This run uses the ASAP7 PDK with modified .lib files. The gates' delay, capacitance and power values were changed, so the results differ from those of the original ASAP7. The other PDK files (.lef, .gds, wire RC) are unchanged.

===== src/rtl/orientation_math_param.sv =====
// Purpose : heading bin of a move between two polar fixes {theta index, radius}.
// Latency : 1 cycle (same-theta shortcut), 3 (no movement), N_BINS+3 (general path).
// Backpres: none; enable is taken only in IDLE, requests while busy are dropped.
//
// Ports:
//   clock, reset          - system clock, synchronous active-high reset
//   enable                - start request, sampled only in IDLE
//   r_theta_original      - {theta index, radius} of the start position
//   r_theta_final         - {theta index, radius} of the end position
//   busy                  - high from the cycle after capture until done
//   done                  - one-cycle pulse when orientation/no_move are valid
//   no_move               - 1 = movement below MIN_MOVE on both axes
//   orientation           - heading bin, counter-clockwise from +x
module orientation_math_param #(
  parameter int R_W       = 8,
  parameter int T_W       = 4,
  parameter int STEP_DEG  = 15,
  parameter int N_BINS    = 24,
  parameter int ORI_W     = 5,
  parameter int TRIG_FRAC = 8,
  parameter int MIN_MOVE  = 2
) (
  input  logic               clock,
  input  logic               reset,
  input  logic               enable,
  input  logic [T_W+R_W-1:0] r_theta_original,
  input  logic [T_W+R_W-1:0] r_theta_final,
  output logic               busy,
  output logic               done,
  output logic               no_move,
  output logic [ORI_W-1:0]   orientation
);

  // Trig entries span [-2^TRIG_FRAC, +2^TRIG_FRAC], hence two extra bits.
  localparam int  TRIG_W = TRIG_FRAC + 2;
  // Coordinates and deltas: |r*trig| < 2^(R_W+TRIG_FRAC), the difference of two
  // such values still fits with one guard bit plus sign.
  localparam int  D_W    = R_W + TRIG_FRAC + 2;
  // Dot product: two D_W x TRIG_W products plus one carry bit.
  localparam int  P_W    = D_W + TRIG_W + 1;
  localparam real PI     = 3.14159265358979323846;

  localparam logic signed [D_W-1:0] THR      = D_W'(MIN_MOVE * (2 ** TRIG_FRAC));
  localparam logic [ORI_W-1:0]      LAST_BIN = ORI_W'(N_BINS - 1);

  typedef enum logic [2:0] {
    S_IDLE,
    S_CONVERT,
    S_DELTA,
    S_SEARCH,
    S_DONE
  } state_t;

  // Round-to-nearest fixed-point cos/sin of idx*STEP_DEG, evaluated at elaboration.
  function automatic int trig_q(input int idx, input bit is_cos);
    real ang;
    real v;
    ang = real'(idx * STEP_DEG) * PI / 180.0;
    v   = (is_cos ? $cos(ang) : $sin(ang)) * real'(2 ** TRIG_FRAC);
    return (v >= 0.0) ? $rtoi(v + 0.5) : -$rtoi(0.5 - v);
  endfunction

  // Theta indices may exceed one turn; fold them onto the bin range.
  function automatic logic [ORI_W-1:0] mod_bins(input logic [T_W-1:0] t);
    return ORI_W'(int'(t) % N_BINS);
  endfunction

  function automatic logic [ORI_W-1:0] rev_bin(input logic [ORI_W-1:0] b);
    return ORI_W'((int'(b) + N_BINS / 2) % N_BINS);
  endfunction

  // ------------------------------------------------------------------ ROM
  logic signed [TRIG_W-1:0] w_cos_rom [N_BINS];
  logic signed [TRIG_W-1:0] w_sin_rom [N_BINS];

  for (genvar g = 0; g < N_BINS; g++) begin : g_rom
    localparam int COS_Q = trig_q(g, 1'b1);
    localparam int SIN_Q = trig_q(g, 1'b0);
    assign w_cos_rom[g] = TRIG_W'(COS_Q);
    assign w_sin_rom[g] = TRIG_W'(SIN_Q);
  end

  // ------------------------------------------------------------ registers
  state_t                  r_state;
  logic [T_W+R_W-1:0]      r_word_o;
  logic [T_W+R_W-1:0]      r_word_f;
  logic signed [D_W-1:0]   r_x_o;
  logic signed [D_W-1:0]   r_y_o;
  logic signed [D_W-1:0]   r_x_f;
  logic signed [D_W-1:0]   r_y_f;
  logic signed [D_W-1:0]   r_dx;
  logic signed [D_W-1:0]   r_dy;
  logic [ORI_W-1:0]        r_bin;
  logic signed [P_W-1:0]   r_best_dot;
  logic [ORI_W-1:0]        r_best_idx;

  // ---------------------------------------------------- capture-side decode
  logic [T_W-1:0]   w_in_t_o;
  logic [T_W-1:0]   w_in_t_f;
  logic [R_W-1:0]   w_in_r_o;
  logic [R_W-1:0]   w_in_r_f;
  logic [ORI_W-1:0] w_in_bin;
  logic             w_same_theta;

  assign w_in_t_o     = r_theta_original[T_W+R_W-1 -: T_W];
  assign w_in_t_f     = r_theta_final[T_W+R_W-1 -: T_W];
  assign w_in_r_o     = r_theta_original[R_W-1:0];
  assign w_in_r_f     = r_theta_final[R_W-1:0];
  assign w_in_bin     = mod_bins(w_in_t_o);
  assign w_same_theta = (w_in_t_o == w_in_t_f);

  // ------------------------------------------------------ polar -> cartesian
  logic [ORI_W-1:0]      w_idx_o;
  logic [ORI_W-1:0]      w_idx_f;
  logic signed [D_W-1:0] w_rad_o;
  logic signed [D_W-1:0] w_rad_f;
  logic signed [D_W-1:0] w_x_o;
  logic signed [D_W-1:0] w_y_o;
  logic signed [D_W-1:0] w_x_f;
  logic signed [D_W-1:0] w_y_f;

  assign w_idx_o = mod_bins(r_word_o[T_W+R_W-1 -: T_W]);
  assign w_idx_f = mod_bins(r_word_f[T_W+R_W-1 -: T_W]);
  // Radius is unsigned; zero-extend before the signed multiply.
  assign w_rad_o = D_W'($signed({1'b0, r_word_o[R_W-1:0]}));
  assign w_rad_f = D_W'($signed({1'b0, r_word_f[R_W-1:0]}));
  assign w_x_o   = w_rad_o * D_W'(w_cos_rom[w_idx_o]);
  assign w_y_o   = w_rad_o * D_W'(w_sin_rom[w_idx_o]);
  assign w_x_f   = w_rad_f * D_W'(w_cos_rom[w_idx_f]);
  assign w_y_f   = w_rad_f * D_W'(w_sin_rom[w_idx_f]);

  // ---------------------------------------------------------------- deltas
  logic signed [D_W-1:0] w_dx;
  logic signed [D_W-1:0] w_dy;
  logic                  w_small;

  assign w_dx    = r_x_f - r_x_o;
  assign w_dy    = r_y_f - r_y_o;
  assign w_small = (w_dx < THR) && (w_dx > -THR) && (w_dy < THR) && (w_dy > -THR);

  // ---------------------------------------------------------------- search
  logic signed [P_W-1:0] w_dot;
  logic                  w_take;
  logic [ORI_W-1:0]      w_next_idx;

  assign w_dot      = P_W'(r_dx) * P_W'(w_cos_rom[r_bin]) + P_W'(r_dy) * P_W'(w_sin_rom[r_bin]);
  // Strictly-greater replacement keeps the lowest bin on ties; bin 0 seeds the search.
  assign w_take     = (r_bin == '0) || (w_dot > r_best_dot);
  assign w_next_idx = w_take ? r_bin : r_best_idx;

  // ------------------------------------------------------------------- FSM
  always_ff @(posedge clock) begin
    if (reset) begin
      r_state     <= S_IDLE;
      r_word_o    <= '0;
      r_word_f    <= '0;
      r_x_o       <= '0;
      r_y_o       <= '0;
      r_x_f       <= '0;
      r_y_f       <= '0;
      r_dx        <= '0;
      r_dy        <= '0;
      r_bin       <= '0;
      r_best_dot  <= '0;
      r_best_idx  <= '0;
      busy        <= 1'b0;
      done        <= 1'b0;
      no_move     <= 1'b0;
      orientation <= '0;
    end else begin
      done <= 1'b0;
      case (r_state)
        S_IDLE: begin
          if (enable) begin
            r_word_o <= r_theta_original;
            r_word_f <= r_theta_final;
            if (w_same_theta) begin
              // Radial move along one bearing: outward or inward, no search needed.
              r_state <= S_DONE;
              done    <= 1'b1;
              if (w_in_r_f > w_in_r_o) begin
                orientation <= w_in_bin;
                no_move     <= 1'b0;
              end else if (w_in_r_f < w_in_r_o) begin
                orientation <= rev_bin(w_in_bin);
                no_move     <= 1'b0;
              end else begin
                no_move     <= 1'b1;
              end
            end else begin
              r_state <= S_CONVERT;
              busy    <= 1'b1;
            end
          end
        end

        S_CONVERT: begin
          r_x_o   <= w_x_o;
          r_y_o   <= w_y_o;
          r_x_f   <= w_x_f;
          r_y_f   <= w_y_f;
          r_state <= S_DELTA;
        end

        S_DELTA: begin
          r_dx <= w_dx;
          r_dy <= w_dy;
          if (w_small) begin
            r_state <= S_DONE;
            busy    <= 1'b0;
            done    <= 1'b1;
            no_move <= 1'b1;
          end else begin
            r_state <= S_SEARCH;
            r_bin   <= '0;
          end
        end

        S_SEARCH: begin
          if (w_take) begin
            r_best_dot <= w_dot;
            r_best_idx <= r_bin;
          end
          if (r_bin == LAST_BIN) begin
            r_state     <= S_DONE;
            busy        <= 1'b0;
            done        <= 1'b1;
            no_move     <= 1'b0;
            orientation <= w_next_idx;
          end else begin
            r_bin <= r_bin + 1'b1;
          end
        end

        S_DONE: begin
          r_state <= S_IDLE;
        end

        default: begin
          r_state <= S_IDLE;
          busy    <= 1'b0;
        end
      endcase
    end
  end

endmodule


===== config.mk =====
export PLATFORM = asap7
export DESIGN_NAME = orientation_math_param
export DESIGN_NICKNAME = d
export VERILOG_FILES = /design/src/rtl/orientation_math_param.sv
export SDC_FILE = /design/constraint.sdc
export NUM_CORES = 2
export LEC_CHECK = 0
export ABC_AREA = 1
export BUFFER_PORTS_ARGS = -buffer_cell BUFx2_ASAP7_75t_R
export CELL_PAD_IN_SITES_DETAIL_PLACEMENT = 0
export CELL_PAD_IN_SITES_GLOBAL_PLACEMENT = 1
export CORE_MARGIN = 1.2
export CORE_UTILIZATION = 51
export CORNER = TC
export CTS_CLUSTER_SIZE = 14
export DETAILED_ROUTE_END_ITERATION = 12
export PLACE_DENSITY_LB_ADDON = 0.2
export SLEW_MARGIN = 20
export SYNTH_ARGS = -nofsm -noshare
export SYNTH_HDL_FRONTEND = slang
export SYNTH_SLANG_ARGS = --single-unit
export TC_NLDM_LIB_FILES = /design/modified/asap7sc7p5t_AO_RVT_TT_nldm_211120.lib /design/modified/asap7sc7p5t_INVBUF_RVT_TT_nldm_220122.lib /design/modified/asap7sc7p5t_OA_RVT_TT_nldm_211120.lib /design/modified/asap7sc7p5t_SIMPLE_RVT_TT_nldm_211120.lib /design/modified/asap7sc7p5t_SEQ_RVT_TT_nldm_220123.lib
export TNS_END_PERCENT = 30

===== constraint.sdc =====
# times in ps, capacitances in fF
create_clock -name clock -period 1640 [get_ports clock]
set_input_delay 0 -clock clock [delete_from_list [all_inputs] [get_ports clock]]
set_output_delay 0 -clock clock [all_outputs]
set_load 3 [all_outputs]

===== asap7_excerpts/config.mk =====
# Excerpt of asap7/config.mk
# The design's config.mk overrides what is set with ?=.
export DONT_USE_CELLS          = *x1p*_ASAP7* *xp*_ASAP7*
export DONT_USE_CELLS          += SDF* ICG*
export IO_PLACER_H             ?= M4
export IO_PLACER_V             ?= M5
export PLACE_DENSITY ?= 0.60
export MIN_ROUTING_LAYER       ?= M2
export MIN_CLK_ROUTING_LAYER   ?= M4
export MAX_ROUTING_LAYER       ?= M7

===== asap7_excerpts/tech.lef =====
# Excerpt of asap7/lef/asap7_tech_1x_201209.lef
LAYER M2
  TYPE ROUTING ;
  DIRECTION HORIZONTAL ;
  WIDTH 0.018 ;
  PITCH 0.045 0.036 ;
END M2
LAYER M3
  TYPE ROUTING ;
  DIRECTION VERTICAL ;
  PITCH 0.036 ;
  WIDTH 0.018 ;
END M3
LAYER M4
  TYPE ROUTING ;
  DIRECTION HORIZONTAL ;
  PITCH 0.048 ;
  WIDTH 0.024 ;
END M4
LAYER M5
  TYPE ROUTING ;
  DIRECTION VERTICAL ;
  PITCH 0.048 ;
  WIDTH 0.024 ;
END M5
LAYER M6
  TYPE ROUTING ;
  DIRECTION HORIZONTAL ;
  PITCH 0.064 ;
  WIDTH 0.032 ;
END M6
LAYER M7
  TYPE ROUTING ;
  DIRECTION VERTICAL ;
  PITCH 0.064 ;
  WIDTH 0.032 ;
  TYPE ROUTING ;
  DIRECTION VERTICAL ;
END M7
# Excerpt of asap7/lef/asap7sc7p5t_28_R_1x_220121a.lef
SITE asap7sc7p5t
  CLASS CORE ;
  SIZE 0.054 BY 0.270 ;
END asap7sc7p5t

===== asap7_excerpts/setRC.tcl =====
# Excerpt of asap7/setRC.tcl
# kohm/um and fF/um, for estimates until the routed wires are extracted.
set_layer_rc -layer M2 -resistance 4.62311E-02 -capacitance 1.84542E-01
set_layer_rc -layer M3 -resistance 3.63251E-02 -capacitance 1.53955E-01
set_layer_rc -layer M4 -resistance 2.03083E-02 -capacitance 1.89434E-01
set_layer_rc -layer M5 -resistance 1.93005E-02 -capacitance 1.71593E-01
set_layer_rc -layer M6 -resistance 1.18619E-02 -capacitance 1.76146E-01
set_layer_rc -layer M7 -resistance 1.25311E-02 -capacitance 1.47030E-01
set_wire_rc -signal -resistance 3.23151E-02 -capacitance 1.73323E-01
set_wire_rc -clock -resistance 5.13971E-02 -capacitance 1.44549E-01

===== asap7_excerpts/modified/cells.lib =====
/* modified .lib (not the original values) */
/* Excerpt of the modified library that the flow read. Cells: for some kinds of gate, the type with
   the most instances after synthesis. Some cells of the worst setup path after synthesis are
   included. Delay tables are given for some arcs of that path, cut to the rows and columns near its
   slews and loads. Of an arc's conditions, only those that set its delay on the path are kept. The
   other tables are samples, cut to their first index points. All files have the units and
   conditions of the first. Other cells, attributes and tables are omitted. */
/* /design/modified/asap7sc7p5t_AO_RVT_TT_nldm_211120.lib (modified) */
library (asap7sc7p5t_AO_RVT_TT_nldm_211120) {
  delay_model : table_lookup;
  capacitive_load_unit (1,ff);
  leakage_power_unit : "1pW";
  time_unit : "1ps";
  voltage_unit : "1V";
  nom_voltage : 0.7;
  lu_table_template (delay_template_7x7_x1) {
    variable_1 : input_net_transition;
    variable_2 : total_output_net_capacitance;
  }
  cell (AO21x1_ASAP7_75t_R) {
    area : 0.08748;
    leakage_power () {
      value : 128.613;
    }
    pin (Y) {
      direction : output;
      function : "(A1 * A2) + (B)";
      timing () {
        related_pin : "A1";
        timing_sense : positive_unate;
        timing_type : combinational;
        cell_fall (delay_template_7x7_x1) {
          index_1 ("5, 10, 20");
          index_2 ("0.72, 1.44, 2.88");
          values ( \
            "26.4022, 30.4728, 37.5197", \
            "28.3658, 32.4417, 39.5019", \
            "32.7326, 36.7926, 43.857" \
          );
        }
      }
    }
    pin (A1) {
      direction : input;
      capacitance : 0.511543;
    }
    pin (A2) {
      direction : input;
      capacitance : 0.524418;
    }
    pin (B) {
      direction : input;
      capacitance : 0.525078;
    }
  }
}
/* /design/modified/asap7sc7p5t_INVBUF_RVT_TT_nldm_220122.lib (modified) */
library (asap7sc7p5t_INVBUF_RVT_TT_nldm_211120) {
  lu_table_template (delay_template_7x7_x1) {
    variable_1 : input_net_transition;
    variable_2 : total_output_net_capacitance;
  }
  power_lut_template (power_template_7x7_x1) {
    variable_1 : input_transition_time;
    variable_2 : total_output_net_capacitance;
  }
  cell (BUFx12f_ASAP7_75t_R) {
    area : 0.26244;
    pin (Y) {
      direction : output;
      function : "A";
      timing () {
        related_pin : "A";
        timing_sense : positive_unate;
        timing_type : combinational;
        cell_fall (delay_template_7x7_x1) {
          index_1 ("5, 10, 20");
          index_2 ("5.76, 11.52, 23.04");
          values ( \
            "11.5397, 13.2157, 16.0114", \
            "12.8662, 14.5467, 17.3562", \
            "15.352, 17.0263, 19.8163" \
          );
        }
      }
    }
    pin (A) {
      direction : input;
      capacitance : 2.17888;
    }
  }
  cell (BUFx2_ASAP7_75t_R) {
    area : 0.0729;
    leakage_power () {
      value : 68.213;
    }
    pin (Y) {
      direction : output;
      function : "A";
    }
    pin (A) {
      direction : input;
      capacitance : 0.496879;
    }
  }
  cell (INVx1_ASAP7_75t_R) {
    area : 0.04374;
    leakage_power () {
      value : 42.4618;
    }
    pin (Y) {
      direction : output;
      function : "!A";
      timing () {
        related_pin : "A";
        timing_sense : negative_unate;
        timing_type : combinational;
        cell_rise (delay_template_7x7_x1) {
          index_1 ("10, 20");
          index_2 ("0.72, 1.44, 2.88, 5.76, 11.52");
          values ( \
            "10.2652, 13.7068, 20.4292, 33.9108, 60.701", \
            "13.68, 18.0169, 24.9742, 38.2998, 64.9493" \
          );
        }
      }
      internal_power () {
        related_pin : "A";
        rise_power (power_template_7x7_x1) {
          index_1 ("5, 10, 20");
          index_2 ("0.72, 1.44");
          values ( \
            "0.166559, 0.170917", \
            "0.159245, 0.163356", \
            "0.15668, 0.159279" \
          );
        }
      }
    }
    pin (A) {
      direction : input;
      capacitance : 0.526939;
    }
  }
}
/* /design/modified/asap7sc7p5t_OA_RVT_TT_nldm_211120.lib (modified) */
library (asap7sc7p5t_OA_RVT_TT_nldm_211120) {
  lu_table_template (delay_template_7x7_x1) {
    variable_1 : input_net_transition;
    variable_2 : total_output_net_capacitance;
  }
  cell (OAI21x1_ASAP7_75t_R) {
    area : 0.11664;
    leakage_power () {
      value : 79.8484;
    }
    pin (Y) {
      direction : output;
      function : "(!A1 * !A2) + (!B)";
      timing () {
        related_pin : "B";
        timing_sense : negative_unate;
        timing_type : combinational;
        when : "(!A1 * A2)";
        cell_fall (delay_template_7x7_x1) {
          index_1 ("10, 20, 40");
          index_2 ("0.72, 1.44, 2.88");
          values ( \
            "7.2634, 8.79305, 11.9153", \
            "9.18932, 11.1047, 14.336", \
            "11.8241, 14.3882, 18.5463" \
          );
        }
      }
    }
    pin (A1) {
      direction : input;
      capacitance : 0.934416;
    }
    pin (A2) {
      direction : input;
      capacitance : 0.800097;
    }
    pin (B) {
      direction : input;
      capacitance : 1.05058;
    }
  }
}
/* /design/modified/asap7sc7p5t_SIMPLE_RVT_TT_nldm_211120.lib (modified) */
library (asap7sc7p5t_SIMPLE_RVT_TT_nldm_211120) {
  lu_table_template (delay_template_7x7_x1) {
    variable_1 : input_net_transition;
    variable_2 : total_output_net_capacitance;
  }
  power_lut_template (power_template_7x7_x1) {
    variable_1 : input_transition_time;
    variable_2 : total_output_net_capacitance;
  }
  cell (AND2x2_ASAP7_75t_R) {
    area : 0.08748;
    leakage_power () {
      value : 107.846;
    }
    pin (Y) {
      direction : output;
      function : "(A * B)";
      timing () {
        related_pin : "B";
        timing_sense : positive_unate;
        timing_type : combinational;
        cell_fall (delay_template_7x7_x1) {
          index_1 ("10, 20");
          index_2 ("1.44, 2.88, 5.76");
          values ( \
            "22.7677, 26.1905, 32.015", \
            "26.8098, 30.2103, 36.0509" \
          );
        }
      }
    }
    pin (A) {
      direction : input;
      capacitance : 0.599324;
    }
    pin (B) {
      direction : input;
      capacitance : 0.652639;
    }
  }
  cell (FAx1_ASAP7_75t_R) {
    area : 0.20412;
    leakage_power () {
      value : 131.557;
    }
    pin (CON) {
      direction : output;
      function : "(!A * !B) + (!A * !CI) + (!B * !CI)";
      internal_power () {
        related_pin : "CI";
        when : "(!A * B)";
        rise_power (power_template_7x7_x1) {
          index_1 ("5, 10, 20");
          index_2 ("0.72, 1.44, 2.88");
          values ( \
            "0.1917, 0.192444, 0.193149", \
            "0.190344, 0.190999, 0.191866", \
            "0.186206, 0.188193, 0.189423" \
          );
        }
      }
    }
    pin (SN) {
      direction : output;
      function : "(A * B * !CI) + (A * !B * CI) + (!A * B * CI) + (!A * !B * !CI)";
      timing () {
        related_pin : "A";
        timing_sense : non_unate;
        timing_type : combinational;
        cell_fall (delay_template_7x7_x1) {
          index_1 ("20, 40, 80");
          index_2 ("0.72, 1.44, 2.88");
          values ( \
            "57.2978, 75.9458, 112.753", \
            "64.0447, 83.0092, 120.015", \
            "75.6224, 95.6206, 133.809" \
          );
        }
      }
    }
    pin (A) {
      direction : input;
      capacitance : 2.26543;
    }
    pin (B) {
      direction : input;
      capacitance : 2.47592;
    }
    pin (CI) {
      direction : input;
      capacitance : 1.85313;
    }
  }
  cell (NAND2x1_ASAP7_75t_R) {
    area : 0.08748;
    leakage_power () {
      value : 52.0042;
    }
    pin (Y) {
      direction : output;
      function : "(!A) + (!B)";
      timing () {
        related_pin : "B";
        timing_sense : negative_unate;
        timing_type : combinational;
        cell_rise (delay_template_7x7_x1) {
          index_1 ("10, 20, 40");
          index_2 ("2.88, 5.76");
          values ( \
            "16.9476, 27.2271", \
            "20.1598, 30.3939", \
            "26.5987, 37.2164" \
          );
        }
      }
    }
    pin (A) {
      direction : input;
      capacitance : 0.950576;
    }
    pin (B) {
      direction : input;
      capacitance : 0.950718;
    }
  }
  cell (NOR2x1_ASAP7_75t_R) {
    area : 0.08748;
    leakage_power () {
      value : 51.6996;
    }
    pin (Y) {
      direction : output;
      function : "(!A * !B)";
      timing () {
        related_pin : "B";
        timing_sense : negative_unate;
        timing_type : combinational;
        cell_fall (delay_template_7x7_x1) {
          index_1 ("10, 20, 40");
          index_2 ("0.72, 1.44, 2.88");
          values ( \
            "7.52054, 9.57961, 13.6492", \
            "9.69614, 12.3123, 16.4896", \
            "12.681, 16.2468, 21.7496" \
          );
        }
      }
      internal_power () {
        related_pin : "B";
        rise_power (power_template_7x7_x1) {
          index_1 ("5, 10, 20");
          index_2 ("0.72, 1.44, 2.88");
          values ( \
            "0.16878, 0.172088, 0.174465", \
            "0.163429, 0.168519, 0.169931", \
            "0.159755, 0.162467, 0.16548" \
          );
        }
      }
    }
    pin (A) {
      direction : input;
      capacitance : 0.981333;
    }
    pin (B) {
      direction : input;
      capacitance : 0.996836;
    }
  }
  cell (OR3x1_ASAP7_75t_R) {
    area : 0.08748;
    leakage_power () {
      value : 66.187;
    }
    pin (Y) {
      direction : output;
      function : "(A) + (B) + (C)";
      timing () {
        related_pin : "A";
        timing_sense : positive_unate;
        timing_type : combinational;
        cell_rise (delay_template_7x7_x1) {
          index_1 ("5, 10");
          index_2 ("0.72, 1.44");
          values ( \
            "16.0987, 19.8016", \
            "18.1263, 21.8222" \
          );
        }
      }
    }
    pin (A) {
      direction : input;
      capacitance : 0.485037;
    }
    pin (B) {
      direction : input;
      capacitance : 0.453511;
    }
    pin (C) {
      direction : input;
      capacitance : 0.453745;
    }
  }
  cell (XOR2x2_ASAP7_75t_R) {
    area : 0.16038;
    leakage_power () {
      value : 172.292;
    }
    pin (Y) {
      direction : output;
      function : "(A * !B) + (!A * B)";
      timing () {
        related_pin : "A";
        timing_sense : positive_unate;
        timing_type : combinational;
        when : "!B";
        cell_rise (delay_template_7x7_x1) {
          index_1 ("5, 10");
          index_2 ("1.44, 2.88, 5.76");
          values ( \
            "28.4447, 33.2688, 41.5365", \
            "29.9343, 34.7551, 43.0226" \
          );
        }
      }
    }
    pin (A) {
      direction : input;
      capacitance : 1.04055;
    }
    pin (B) {
      direction : input;
      capacitance : 1.0984;
    }
  }
}
/* /design/modified/asap7sc7p5t_SEQ_RVT_TT_nldm_220123.lib (modified) */
library (asap7sc7p5t_SEQ_RVT_TT_nldm_220123) {
  lu_table_template (delay_template_7x7) {
    variable_1 : input_net_transition;
    variable_2 : total_output_net_capacitance;
  }
  cell (DFFHQNx1_ASAP7_75t_R) {
    area : 0.2916;
    leakage_power () {
      value : 130.95;
    }
    pin (QN) {
      direction : output;
      function : "IQN";
      timing () {
        related_pin : "CLK";
        timing_sense : non_unate;
        timing_type : rising_edge;
        cell_fall (delay_template_7x7) {
          index_1 ("5, 10");
          index_2 ("2.88, 5.76, 11.52");
          values ( \
            "81.344, 98.4923, 126.964", \
            "83.7427, 100.892, 129.356" \
          );
        }
      }
    }
    pin (CLK) {
      direction : input;
      capacitance : 0.436757;
    }
    pin (D) {
      direction : input;
      capacitance : 0.514116;
    }
    ff (IQN,IQNN) {
      clocked_on : "CLK";
      next_state : "!D";
    }
  }
}

# results with the modified .lib
# Cells and area after synthesis, for the excerpt's cell types
synth_cell_usage:
  columns: ["cell", "n", "total_area_um2"]
  rows:
  - ["INVx1", 1388, 60.711]
  - ["NOR2x1", 606, 53.013]
  - ["FAx1", 490, 100.019]
  - ["NAND2x1", 441, 38.579]
  - ["XOR2x2", 325, 52.124]
  - ["BUFx2", 281, 20.485]
  - ["AO21x1", 258, 22.570]
  - ["DFFHQNx1", 178, 51.905]
  - ["OAI21x1", 172, 20.062]
  - ["AND2x2", 96, 8.398]
  - ["OR3x1", 52, 4.549]
  - ["BUFx12f", 3, 0.787]
  - ["other types (31)", 675, 80.934]
  - ["total", 4965, 514.135]

# Cell delays on the worst setup path before layout
# No wires, ideal clock.
synth_launch:
  path_type: "register to register"
  launch_clk_at_ps: 0.0
synth_path_arcs:
  columns: ["cell", "pins", "edge_in_out", "input_slew_ps", "fanout", "load_cap_fF", "cell_delay_ps", "t_out_ps"]
  rows:
  - ["DFFHQNx1", "CLK->QN", "rise->fall", 0.0, 4, 5.39, 93.9, 93.9]
  - ["BUFx4f", "A->Y", "fall->fall", 70.1, 10, 9.67, 30.2, 124.1]
  - ["NOR2x1", "A->Y", "fall->rise", 16.1, 4, 3.06, 18.3, 142.3]
  - ["NAND2x1", "A->Y", "rise->fall", 28.2, 1, 0.50, 9.7, 152.0]
  - ["AO21x1", "A1->Y", "fall->fall", 10.8, 1, 0.53, 27.6, 179.6]
  - ["INVx1", "A->Y", "fall->rise", 11.7, 1, 1.00, 12.2, 191.9]
  - ["NOR2x1", "B->Y", "rise->fall", 14.7, 3, 1.89, 12.1, 204.0]
  - ["INVx1", "A->Y", "fall->rise", 16.4, 7, 6.19, 38.7, 242.7]
  - ["BUFx2", "A->Y", "rise->rise", 66.7, 10, 9.49, 35.2, 278.0]
  - ["NAND2x1", "B->Y", "rise->fall", 32.6, 1, 0.53, 9.7, 287.7]
  - ["INVx1", "A->Y", "fall->rise", 11.1, 1, 2.26, 18.0, 305.7]
  - ["FAx1", "A->SN", "rise->fall", 26.6, 1, 0.53, 54.5, 360.2]
  - ["[... 24 more ...]", null, null, null, null, null, null, null]
  - ["NOR2x1", "B->Y", "rise->fall", 14.8, 1, 0.95, 9.3, 1299.1]
  - ["NAND2x1", "B->Y", "fall->rise", 11.2, 4, 3.64, 20.0, 1319.1]
  - ["NOR2x1", "B->Y", "rise->fall", 34.7, 1, 0.65, 11.6, 1330.7]
  - ["AND2x2", "B->Y", "fall->fall", 13.3, 1, 1.24, 23.6, 1354.4]
  - ["NAND3x1", "A->Y", "fall->rise", 10.3, 1, 1.05, 11.5, 1365.9]
  - ["OAI21x1", "B->Y", "rise->fall", 20.5, 1, 0.80, 9.5, 1375.3]
  - ["OAI21x1", "A2->Y", "fall->rise", 10.1, 7, 7.07, 27.0, 1402.3]
  - ["NAND2x2", "B->Y", "rise->fall", 50.0, 2, 2.13, 14.2, 1416.5]
  - ["BUFx6f", "A->Y", "fall->fall", 16.8, 10, 10.76, 18.2, 1434.7]
  - ["BUFx12f", "A->Y", "fall->fall", 12.0, 10, 8.58, 14.2, 1448.9]
  - ["NOR2x1", "B->Y", "fall->rise", 7.4, 1, 0.49, 6.6, 1455.5]
  - ["OA21x2", "A2->Y", "rise->rise", 9.1, 1, 0.51, 14.3, 1469.8]
synth_capture:
  arrival_ps: 1469.8
  required_ps: 1621.5
  slack_ps: 151.7

# results with the modified .lib
==> results.cfg <==
[status]
status = finished clean

[finish]
fin_util_pct = 52.6
num_antenna_cells = 0
fin_cells = 5217
finalInstanceArea_sq_um = 527
regArea_sq_um = 51.9
fin_nets = 5428
syn2layout_area_growth_pct = 2.48
layout-drive-gt1-share_pct = 21.5
multi_input_area_sq_um = 378
nFillCells = 5887

[synth]
syn_nets = 5482
yosys_most_used_dff = DFFHQNx1
synth_cells = 4965
synth.avg_cell_area_sq_um = 0.104
syn_area_sq_um = 514
synth_seq_area_share_pct = 10.1
yosysWarnings = 1
ys_async_sr_fraction_pct = 0
ys_types = 43
ys_seq_elements = 178

[setup_path]
path_class = flop to flop
critical_path_arrival_ps = 1604
rrSetupSlack_ps = 78
max_stage_delay_ps = 104
start_kind = flop
reg2reg_depth = 50
critPathMaxFanout = 28
cp_slowest_cell = DFFHQNx2
required_ps = 1682
r2r_end = r_best_dot[14]$_SDFFE_PP0P_
crit_path_frequent_cell = INVx1
r2r-start = r_bin[0]$_SDFFE_PP0P_
endpoint_kind = flop
startpoint = r_bin[0]$_SDFFE_PP0P_

[detailed_routing]
drcViolationCount = 0
drtIter0Drc = 810
wire_per_inst_microns = 2.14
wirelength_m2_mm = 4.04
top_layer_used = M5
wl_m3_mm = 6.19
wl_m4_microns = 761
ant_nets = 0
vias_per_cell = 6.76
vias = 35300
firstDrtPassIters = 5
wl_mm = 11.1

[timing]
hold_violations = 0
fin_crit_ps = 1562
drv_slew = 0
fmaxAchievable_mhz = 640
tightest_slew_ps = 224
post-route-period-util_pct = 95.2
setup_viol = 0
skew_ps = 8.67
relSlewSlack_pct = 30.2
setup_tns_ps = 0
rsz0062_at_grt = no

[power_and_ir_drop]
fin_total_pwr_uw = 1920
powerDensity_mw_per_mm2 = 3640
power_leakage_uw = 0.338
ir_drop_uv = 1580

[die]
die_x_microns = 34.2
core-area_sq_mm = 0.00100
start_util_pct = 51.3
die-height_microns = 34.2
dieArea_sq_mm = 0.00117
row_count = 117
io_pins = 35

[worst_hold_path]
hold_class = input pin to flop
holdPathEnd = r_word_o[0]$_SDFFE_PP0P_
hold_path_depth = 6
min_from = r_theta_original[0]

[clocking]
clkTransAtPathRegs_ps = 11
clock_path_buffers = 2
cts_tree = built
clock-sinks = 178
cts_root_buffer = BUFx8
clk_latency_ps = 61
htree_levels = 4
numCtsBuffers = 17

[run]
max-cap-violations = 0

[placement]
place_area_sq_um = 508
place_inst = 5062
dp_hpwl_mm = 9.42
gp_congestion = 0.614
port_buffers = 34

[grt]
grt_pass1_wl_mm = 17.5
gr-total-overflow = 0
grt_start_max_net_pins = 73
grtUsageTotal_pct = 11.8
grt_pass1_vias = 33200
## cell type report
type | count | area share (%)
well taps | 293 | 1.62
clock inverters | 10 | 0.421
clock buffers | 22 | 1.35
inverters | 1409 | 11.8
repair buffers | 223 | 3.29
multi-input cells | 3082 | 71.7
flip-flops and latches | 178 | 9.85
## stage by stage
stage	hold slack (ps)	setup slack [ps]
floorplan	13.2	152
global placement	20.6	-4.29
detailed placement	20.4	-5.27
CTS	0.0580	0.575
global route	2.59	0.597
finish	4.91	78.5
## worst max path at each step
stage	to	slack [ps]	cells past startpoint
4_1_cts	r_best_dot[2]$_SDFFE_PP0P_	0.6	42
3_5_place_dp	r_best_dot[2]$_SDFFE_PP0P_	-5	42
3_3_place_gp	r_best_dot[2]$_SDFFE_PP0P_	-4	42
6_report	r_best_dot[14]$_SDFFE_PP0P_	78	50
2_1_floorplan	r_best_dot[21]$_SDFFE_PP0P_	152	43
5_1_grt	r_best_dot[13]$_SDFFE_PP0P_	0.6	48
## registers in the layout, summed over array words and instances (netlist names), 12 cells and up
register and cells:
r_y_o 17, r_dy 18, r_x_o 17, r_word_f 12, r_word_o 12, r_y_f 17, r_best_dot 29, r_x_f 17
r_dx 18
## power by group
group	switching [uW]	total, uW	internal (uW)	leakage (uW)
Sequential	57.6	288	230	0.0227
Clock	61.1	200	139	0.00703
Combinational	787	1430	645	0.308
## routing by layer
layer	vias to the layer above	track usage (%)
M3	1380	27.1
M4	90	1.94
M1	13400	-
M2	20400	26.2
M7	-	0
M6	0	0
M5	0	1.51
## worst max-delay path, delay by kind of cell (launching register included)
family,cells,cell delay (ps)
fa+ha+maj,7,489
buf+inv,17,457
simple gates,15,284
compound gates,11,175
flops,1,104
## synthesized netlist by cell type (2+ instances only)
| library cell | count | area (sq um) |
|---|---|---|
| AND3x1 | 72 | 6.30 |
| AOI21x1 | 57 | 6.65 |
| BUFx4f | 2 | 0.233 |
| MAJx2 | 18 | 2.36 |
| AO22x1 | 18 | 2.36 |
| NAND3x1 | 21 | 3.37 |
| NAND2x1 | 441 | 38.6 |
| AO32x1 | 51 | 5.95 |
| AO221x1 | 3 | 0.437 |
| OA21x2 | 128 | 13.1 |
| OAI21x1 | 172 | 20.1 |
| INVx2 | 13 | 0.758 |
| NAND2x2 | 10 | 1.46 |
| OA211x2 | 83 | 9.68 |
| AND5x1 | 4 | 0.467 |
| INVx3 | 7 | 0.510 |
| XNOR2x2 | 79 | 12.7 |
| DFFHQNx1 | 178 | 51.9 |
| BUFx6f | 4 | 0.583 |
| OA22x2 | 8 | 1.17 |
| NOR3x1 | 24 | 3.85 |
| OR5x1 | 5 | 0.583 |
| BUFx2 | 281 | 20.5 |
| NOR2x2 | 9 | 1.31 |
| BUFx3 | 5 | 0.437 |
| OAI22x1 | 17 | 2.48 |
| FAx1 | 490 | 100 |
| AOI22x1 | 4 | 0.583 |
| AND4x1 | 6 | 0.612 |
| AO21x1 | 258 | 22.6 |
| AOI211x1 | 3 | 0.525 |
| OR3x1 | 52 | 4.55 |
| OR4x1 | 5 | 0.510 |
| BUFx12f | 3 | 0.787 |
| XOR2x2 | 325 | 52.1 |
| INVx1 | 1388 | 60.7 |
| AND2x2 | 96 | 8.40 |
| OR2x2 | 15 | 1.31 |
| NOR2x1 | 606 | 53.0 |
## kinds of logic (layout without fill, tap and decap cells)
| logic type | count (synthesis) | count (layout) | synth area share, % |
|---|---|---|---|
| flip-flops | 178 | 178 | 10.1 |
| AO/OA/AOI/OAI | 803 | 803 | 16.7 |
| buffers and inverters | 1705 | 1664 | 16.5 |
| XOR/XNOR | 404 | 404 | 12.6 |
| AND/OR/NAND/NOR | 1367 | 1367 | 24.2 |
| adder cells (fa/ha/maj) | 508 | 508 | 19.9 |
## cell usage in the layout (no fill, tap or decap), types with 11 or more instances in the layout
cell type / instances
DFFHQNx1: 177
INVx2: 15
AOI21x1: 57
AND3x1: 72
BUFx16f: 16
OAI22x1: 17
OA21x2: 128
XOR2x2: 325
NAND3x1: 21
AND2x2: 96
NAND2x1: 441
FAx1: 490
OR2x2: 15
AO22x1: 18
BUFx2: 150
NOR2x1: 606
AO21x1: 257
AO32x1: 51
OAI21x1: 172
NOR3x1: 24
BUFx3: 74
OR3x1: 52
INVx3: 11
INVx1: 1382
XNOR2x2: 79
OA211x2: 83
MAJx2: 18
## what timing repair did
action,CTS,global route
setup buffers,0,8
endpoints found under the setup margin,6,39
hold buffers,115,0
resized for setup,0,7
endpoints found under the hold margin,30,0
pin swaps,1,16
No activity file was read; power rests on OpenSTA's default activity.
